[config.mk]
export PLATFORM = asap7
export DESIGN_NAME = phi_receiver
export DESIGN_NICKNAME = d
export VERILOG_FILES = /design/src/rtl/phi_pkg.sv /design/src/rtl/phi_qualifier.sv /design/src/rtl/phi_receiver.sv
export SDC_FILE = /design/constraint.sdc
export NUM_CORES = 1
export LEC_CHECK = 0
export ABC_CLOCK_PERIOD_IN_PS = 1260
export BUFFER_PORTS_ARGS = -buffer_cell BUFx2_ASAP7_75t_R
export CORE_ASPECT_RATIO = 1.25
export CORE_MARGIN = 1.2
export CORE_UTILIZATION = 48
export CORNER = BC
export CTS_BUF_LIST = BUFx4_ASAP7_75t_R BUFx8_ASAP7_75t_R
export DETAILED_ROUTE_END_ITERATION = 10
export PLACE_DENSITY_LB_ADDON = 0.3
export SETUP_SLACK_MARGIN = 2.0
export SLEW_MARGIN = 20
export SYNTH_ARGS = -nofsm -noshare
export SYNTH_HDL_FRONTEND = slang
export SYNTH_HIERARCHICAL = 1
export SYNTH_MINIMUM_KEEP_SIZE = 0
export SYNTH_SLANG_ARGS = --single-unit
[constraint.sdc]
# times in ps, capacitances in fF
create_clock -name i_clock -period 1260 [get_ports i_clock]
set_input_delay 126 -clock i_clock [delete_from_list [all_inputs] [get_ports i_clock]]
set_output_delay 126 -clock i_clock [all_outputs]
set_load 1 [all_outputs]
[src/rtl/phi_pkg.sv]
// Shared constants, FSM encoding and the qualifier handoff type for the phi setpoint receiver.
package phi_pkg;

    localparam logic [8:0]  PHI_MAX_DEG   = 9'd90;
    localparam logic [10:0] DEG2RAD_MUL   = 11'd1787;
    localparam int          DEG2RAD_SHIFT = 10;

    typedef enum logic [1:0] {
        IDLE,
        SLEW,
        HOLD
    } phi_state_e;

    typedef struct packed {
        logic       accept;
        logic [8:0] value;
    } phi_qual_t;

    // 1787/1024 approximates 100*pi/180; the angle is capped at 90, so 18 bits holds the product
    function automatic logic [31:0] deg2rad(input logic [8:0] deg);
        logic [17:0] prod;
        prod = 18'(deg) * 18'(DEG2RAD_MUL);
        return 32'(prod >> DEG2RAD_SHIFT);
    endfunction

endpackage

[src/rtl/phi_qualifier.sv]
// Brings the button-domain phi word into i_clock, clamps it, and flags a new target once the
// clamped value has held steady for STABLE_CYCLES samples (STABLE_CYCLES must be >= 2).
module phi_qualifier
    import phi_pkg::*;
#(
    parameter int STABLE_CYCLES = 1000
) (
    input  logic        i_clock,
    input  logic        i_reset,
    input  logic [31:0] i_phi32,
    input  logic [8:0]  i_target,
    output phi_qual_t   o_qual
);

    localparam int CW = (STABLE_CYCLES > 2) ? $clog2(STABLE_CYCLES) : 1;
    localparam logic [CW-1:0] CNT_LAST = CW'((STABLE_CYCLES > 2) ? STABLE_CYCLES - 2 : 0);

    // bit 9 carries "upper word nonzero" so out-of-range words clamp like 511 would
    logic [9:0]    sync1;
    logic [9:0]    sync2;
    logic [8:0]    sample;
    logic [8:0]    prev;
    logic [CW-1:0] cnt;
    logic          stable;

    always_comb begin
        sample = sync2[8:0];
        if (sync2[9] || sync2[8:0] > PHI_MAX_DEG)
            sample = PHI_MAX_DEG;
        stable = (sample == prev) && (cnt == CNT_LAST);
        o_qual.value  = sample;
        o_qual.accept = stable && (sample != i_target);
    end

    always_ff @(posedge i_clock) begin
        if (i_reset) begin
            sync1 <= '0;
            sync2 <= '0;
            prev  <= '0;
            cnt   <= '0;
        end else begin
            sync1 <= {|i_phi32[31:9], i_phi32[8:0]};
            sync2 <= sync1;
            prev  <= sample;
            if (sample != prev)
                cnt <= '0;
            else if (cnt != CNT_LAST)
                cnt <= cnt + 1'b1;
        end
    end

endmodule

[src/rtl/phi_receiver.sv]
// Turns the qualified phi target into a slew-limited applied angle, published in degrees and
// centiradians with a one-cycle update strobe.
module phi_receiver
    import phi_pkg::*;
#(
    parameter int STABLE_CYCLES = 1000,
    parameter int TICK_DIV      = 50000,
    parameter int STEP_DEG      = 1
) (
    input  logic        i_clock,
    input  logic        i_reset,
    input  logic [31:0] i_phi32,
    input  logic        i_enable,
    output logic [8:0]  o_phi_deg,
    output logic [31:0] o_phi_rad,
    output logic [8:0]  o_target,
    output logic        o_update,
    output logic        o_busy
);

    localparam int TW = (TICK_DIV > 1) ? $clog2(TICK_DIV) : 1;
    localparam logic [TW-1:0] TICK_LAST = TW'(TICK_DIV - 1);
    localparam logic [8:0]    STEP_MAX  = 9'(STEP_DEG);

    phi_qual_t         qual;
    phi_state_e        state;
    logic [TW-1:0]     tick;
    logic [8:0]        tgt_nxt;
    logic signed [9:0] diff;
    logic [8:0]        mag;
    logic [8:0]        step;
    logic [8:0]        phi_step;

    phi_qualifier #(
        .STABLE_CYCLES(STABLE_CYCLES)
    ) u_qual (
        .i_clock (i_clock),
        .i_reset (i_reset),
        .i_phi32 (i_phi32),
        .i_target(o_target),
        .o_qual  (qual)
    );

    // a target accepted on the same edge as a step steers that step
    always_comb begin
        tgt_nxt  = qual.accept ? qual.value : o_target;
        diff     = signed'({1'b0, tgt_nxt}) - signed'({1'b0, o_phi_deg});
        mag      = diff[9] ? 9'(-diff) : diff[8:0];
        step     = (mag > STEP_MAX) ? STEP_MAX : mag;
        phi_step = diff[9] ? (o_phi_deg - step) : (o_phi_deg + step);
    end

    always_ff @(posedge i_clock) begin
        if (i_reset) begin
            state     <= IDLE;
            tick      <= '0;
            o_phi_deg <= '0;
            o_phi_rad <= '0;
            o_target  <= '0;
            o_update  <= 1'b0;
            o_busy    <= 1'b0;
        end else begin
            o_update <= 1'b0;
            o_busy   <= (o_target != o_phi_deg);
            if (qual.accept)
                o_target <= qual.value;

            case (state)
                IDLE: begin
                    if (qual.accept) begin
                        state <= SLEW;
                        tick  <= '0;
                    end
                end
                SLEW: begin
                    if (!i_enable) begin
                        state <= HOLD;
                    end else if (tick == TICK_LAST) begin
                        tick <= '0;
                        if (mag == '0) begin
                            state <= IDLE;
                        end else begin
                            o_phi_deg <= phi_step;
                            o_phi_rad <= deg2rad(phi_step);
                            o_update  <= 1'b1;
                            if (phi_step == tgt_nxt)
                                state <= IDLE;
                        end
                    end else begin
                        tick <= tick + 1'b1;
                    end
                end
                HOLD: begin
                    if (i_enable)
                        state <= SLEW;
                end
                default: state <= IDLE;
            endcase
        end
    end

endmodule
**Word-level counts from Yosys, hierarchy flattened**

Cells that the tools add are included.

- Equal/unequal tests: 15
- Multipliers: 1
- Reductions and logical operators: 12
- Multiplexer cells: 17
- $lt $le $gt $ge: 2
- Bitwise logic cells: 4
- Add/subtract/negate cells: 6

Operators by type and width:

| kind | count |
|---|---|
| 16-bit two-way mux | 3 |
| 9-bit two-way mux | 5 |
| 16-bit case mux with 2 select lines | 1 |
| 9-bit inequality test | 3 |
| 23-bit OR reduction | 1 |
| 9-bit equality test | 2 |
| 9-bit by 11-bit multiplier with 18-bit output, second input constant | 1 |
| 16-bit by 1-bit adder with 16-bit output, second input constant | 1 |
| 16-bit equality test, second input constant | 1 |
| 2-bit two-way mux | 6 |
| 10-bit by 1-bit adder with 10-bit output, second input constant | 1 |
| 10-bit equality test, second input constant | 1 |
| 10-bit inequality test, second input constant | 1 |
| 9-bit by 9-bit subtractor with 10-bit output | 1 |
| 9-bit adder | 1 |
| 9-bit by 1-bit greater-than comparator with 1-bit output, second input constant | 1 |
| 9-bit by 7-bit greater-than comparator with 1-bit output, second input constant | 1 |
| 9-bit logical NOT | 1 |
| 9-bit negator | 1 |
| 9-bit subtractor | 1 |
| 4-bit AND reduction | 2 |
| 2-bit inequality test, second input constant | 3 |
| 2-bit case mux with 3 select lines | 1 |
| 4-bit inequality test, second input constant | 1 |
| 12 further kinds | 16 |

- Bits in registers: 85
- Output and inout bits: 52
- Input port bits: 35

**Depth between registers and ports, before layout**

- Depth after elaboration: 20
- Depth in mapped cells: 46

**Hierarchy**

The synthesis kept the hierarchy.

By module, submodules not included:

| module | instances | area each (um2) | cells each | seq. area each (um2) |
|---|---|---|---|---|
| phi_receiver | 1 | 83.179 | 708 | 13.414 |
| phi_qualifier | 1 | 23.736 | 174 | 10.789 |

**Worst setup path after synthesis**

No wires, ideal clock.

- Path type: reg2reg
- Start point: reg u_qual.sync2[4]
- End point: reg o_phi_rad[7]
- Stages on the path, launching flop included: 41
- Data required time: 1244.9 ps
- Setup slack: 218.5 ps
- Data arrival time: 1026.4 ps
- Buffers on the path: 3
- Clock period less this slack: 1041.5 ps
- Cells stage by stage: DFFHQNx1 > OR2x2 > OA211x2 > BUFx6f > OA21x2 > AO32x1 > OR4x1 > OA31x2 > BUFx12f > NAND2x2 > AND3x1 > INVx1 > FAx1 > XNOR2x2 > XNOR2x2 > NOR2x1 > OA211x2 > AND4x2 > (+5 left out) > AO31x2 > OR4x1 > AND2x2 > FAx1 > INVx1 > FAx1 > FAx1 > INVx1 > FAx1 > MAJx2 > OR2x2 > OA211x2 > AO21x1 > OR3x1 > OA211x2 > AO31x2 > OAI21x1 > AO211x2

RTL lines:

| element | line | text |
|---|---|---|
| from (decl) | phi_qualifier.sv:20 | `logic [9:0] sync2;` |
| from (signal assigned) | phi_qualifier.sv:43 | `sync2 <= sync1;` |
| to (signal assigned) | phi_receiver.sv:84 | `o_phi_rad <= deg2rad(phi_step);` |
| to (decl) | phi_receiver.sv:15 | `output logic [31:0] o_phi_rad,` |

==> flow_metrics.env <==
export IMPL_status="finished clean"
export IMPL_io_pins=87
export IMPL_wl_per_cell_um=1.96
export IMPL_dr_pass1_iters=4
export IMPL_final_setup_tns_ps=0
export IMPL_wl_m3_mm=1.09
export IMPL_wl_m4_um=134
export IMPL_placed_area_sq_um=111
export IMPL_post_route_period_util_pct=92.7
export IMPL_regArea_sq_um=24.2
export IMPL_finalSetupViolations=0
export IMPL_cts_resized=0
export IMPL_grt_pass1_vias=7049
export IMPL_synth_cell_type_count=53
export IMPL_insertion_delay_ps=51
export IMPL_drt_iter0_drc=255
export IMPL_areaGrowthSynthToFinish_pct=6.23
export IMPL_crit_path_max_fanout=24
export IMPL_top_layer_used="M5"
export IMPL_grt_usage_pct=8.35
export IMPL_ys_dominant_reg_cell="DFFHQNx1"
export IMPL_viasPerCell=7.13
export IMPL_synth_top_area_share_pct=22.6
export IMPL_cp_arrival_ps=1210
export IMPL_syn_inst=882
export IMPL_fp_dieH_um=19.1
export IMPL_clkSlewWorstSetupHoldPaths_ps=23
export IMPL_max_slew_worst_pin_slew_ps=146
export IMPL_cap_violations=0
export IMPL_finClkSkew_ps=3.99
export IMPL_row_count=61
export IMPL_leakagePower_nw=79.8
export IMPL_core_area_sq_um=219
export IMPL_htree_levels=3
export IMPL_netlist_area_sq_um=107
export IMPL_cts_setup_buffers=0
export IMPL_critPathKind="register to register"
export IMPL_layout_min_cycle_time_ps=1168
export IMPL_final_hold_viol_count=0
export IMPL_hpwl_mm=1.64
export IMPL_multiInputGateArea_sq_um=72.4
export IMPL_grt_max_degree=31
export IMPL_ys_warn_count=33
export IMPL_cpPeakStageDelay_ps=74
export IMPL_fin_area_sq_um=114
export IMPL_r2r_slack_ps=92
export IMPL_wirelength_mm=2.05
export IMPL_layout_drive_gt1_share_pct=36.2
export IMPL_place_congestion=0.584
export IMPL_start_util_pct=48.9
export IMPL_worst_hold_path_type="register to register"
export IMPL_ctsHoldBuffers=0
export IMPL_ys_seq_area_share_pct=22.6
export IMPL_startpoint_type="register"
export IMPL_async_flop_share_pct=0
export IMPL_overflow=0
export IMPL_max_slew_margin_rel_pct=54.4
export IMPL_worst_ir_drop_vdd_mv=0.696
export IMPL_ant_nets=0
export IMPL_fp_dieW_um=15.7
export IMPL_syn_area_per_cell_sq_um=0.121
export IMPL_synth_largest_area_cell="DFFHQNx1"
export IMPL_die_area_sq_um=301
export IMPL_antenna_cells=0
export IMPL_powerDensity_nw_per_um2=1570
export IMPL_slowest_stage="FAx1"
export IMPL_m2_length_um=736
export IMPL_fillers=1165
export IMPL_ys_ff_latch=83
export IMPL_worst_setup_path_end_kind="register"
export IMPL_clk_path_buf_depth=2
export IMPL_drc=0
export IMPL_finalMaxSlewViolations=0
export IMPL_max_freq_ghz=0.856
export IMPL_root_buffer="BUFx4"
export IMPL_rsz0062_at_grt="false"
export IMPL_synthTopCellsByArea="DFFHQNx1 23%, XNOR2x2 7.7%, FAx1 5.9%"
export IMPL_cts_sinks=83
export IMPL_cpMostUsedCell="FAx1"
export IMPL_tritoncts="built"
export IMPL_vias=7481
export IMPL_final_nets=988
export IMPL_grt_pass1_wl_mm=3.29
export IMPL_worstPathRequired_ps=1303
export IMPL_port_buffers=62
export IMPL_cts_buffers=9
## kinds of logic (layout without fill, tap and decap cells)
| group | after synthesis | in the layout | synth area share [%] |
|---|---|---|---|
| fa+ha+maj | 40 | 40 | 7.02 |
| simple gates | 326 | 326 | 29.1 |
| other cells | 2 | 26 | 0.0818 |
| flops | 83 | 83 | 22.6 |
| xor+xnor | 74 | 74 | 11.2 |
| buf+inv | 175 | 196 | 9.59 |
| compound gates | 182 | 182 | 20.4 |
## critical path: cells and delay by family (launching register included)
kind	cells	cell delay, ps
fa+ha+maj	7	336
simple gates	15	392
compound gates	10	263
buf+inv	3	55
flops	1	43
xor+xnor	2	57
## area by class of cell
| type | count | share of cell area, % |
|---|---|---|
| Inverter | 114 | 4.56 |
| Clock buffer | 9 | 0.809 |
| Tap cell | 122 | 3.13 |
| Multi-Input combinational cell | 622 | 63.7 |
| Tie cell | 26 | 1.00 |
| Sequential cell | 83 | 21.3 |
| Timing Repair Buffer | 66 | 4.29 |
| Clock inverter | 7 | 1.18 |
## cell usage after synthesis, drive strengths merged, types with 12 or more instances
cell / count
AND3: 36
NOR2: 47
AO21: 45
FA: 31
DFFHQN: 83
OR4: 22
NAND2: 60
INV: 114
XOR2: 20
OR5: 12
OR3: 39
BUF: 61
OAI21: 20
XNOR2: 54
AOI21: 13
AND2: 49
OA211: 25
OR2: 31
OA21: 30
## where the power goes
group	total (W)	internal, W	switching [W]	leakage [nW]
sequential	0.000101	0.000100	0.00000107	13.6
combinational	0.0000143	0.00000667	0.00000752	65.0
clock	0.0000631	0.0000218	0.0000413	1.25
total	0.000178	0.000128	0.0000499	79.8
## state kept, by name (all words and copies together), names as in the netlist
signal and count:
u_qual/sync2 10, u_qual/sync1 10, o_target 9, u_qual/cnt 10
u_qual/prev 7, o_phi_rad 8, o_busy 1, state 2
o_phi_deg 9, o_update 1, tick 16
## per-layer routing
layer / up-vias / GRT usage (%)
M1: 2954 / -
M2: 4090 / 17.7
M3: 347 / 18.3
M4: 90 / 1.58
M5: 0 / 2.80
M6: 0 / 0
M7: - / 0
## final timing paths
path | cells past startpoint | start | to
max reg2reg | 37 | u_qual/sync2[6] | o_phi_rad[7]
min reg2reg | 1 | u_qual/sync1[5] | u_qual/sync2[5]
min | 1 | u_qual/sync1[5] | u_qual/sync2[5]
max | 37 | u_qual/sync2[6] | o_phi_rad[7]
## metrics by stage
stage | hold slack [ps] | utilization (%) | worst slack, ps | power, W | instances
3_3_place_gp | 32.3 | 50.9 | 107 | 0.000119 | 1033
5_1_grt | 34.6 | 51.9 | 58.7 | 0.000183 | 1049
4_1_cts | 31.5 | 51.9 | 99.2 | 0.000179 | 1049
2_1_floorplan | 29.9 | - | 218 | 0.000118 | 906
6_report | 31.6 | 51.9 | 92.4 | 0.000178 | 1049
3_5_place_dp | 31.7 | 50.9 | 97.7 | 0.000119 | 1033
## cell usage in the layout (no fill, tap or decap), types with 3 or more instances in the layout
cell,n
INVx1,106
BUFx4,9
AOI21x1,13
BUFx3,4
TIELOx1,26
FAx1,31
XNOR2x2,51
NOR2x1,46
AND4x1,6
AO22x1,8
AO211x2,3
BUFx2,62
AND5x1,8
INVx2,6
AO31x2,4
AO21x1,44
NAND2x2,3
OR4x1,22
OR2x2,31
AO221x1,9
OA21x2,30
NAND3x1,5
AND2x2,48
AOI211x1,5
AO32x1,7
OAI21x1,20
MAJx2,9
OR5x1,12
XOR2x2,18
OA211x2,25
DFFHQNx1,83
AND3x1,28
OA31x2,6
AND3x2,8
OR3x1,39
NAND2x1,57
NOR3x1,8
XNOR2x1,3
No activity file was read; power rests on OpenSTA's default activity.
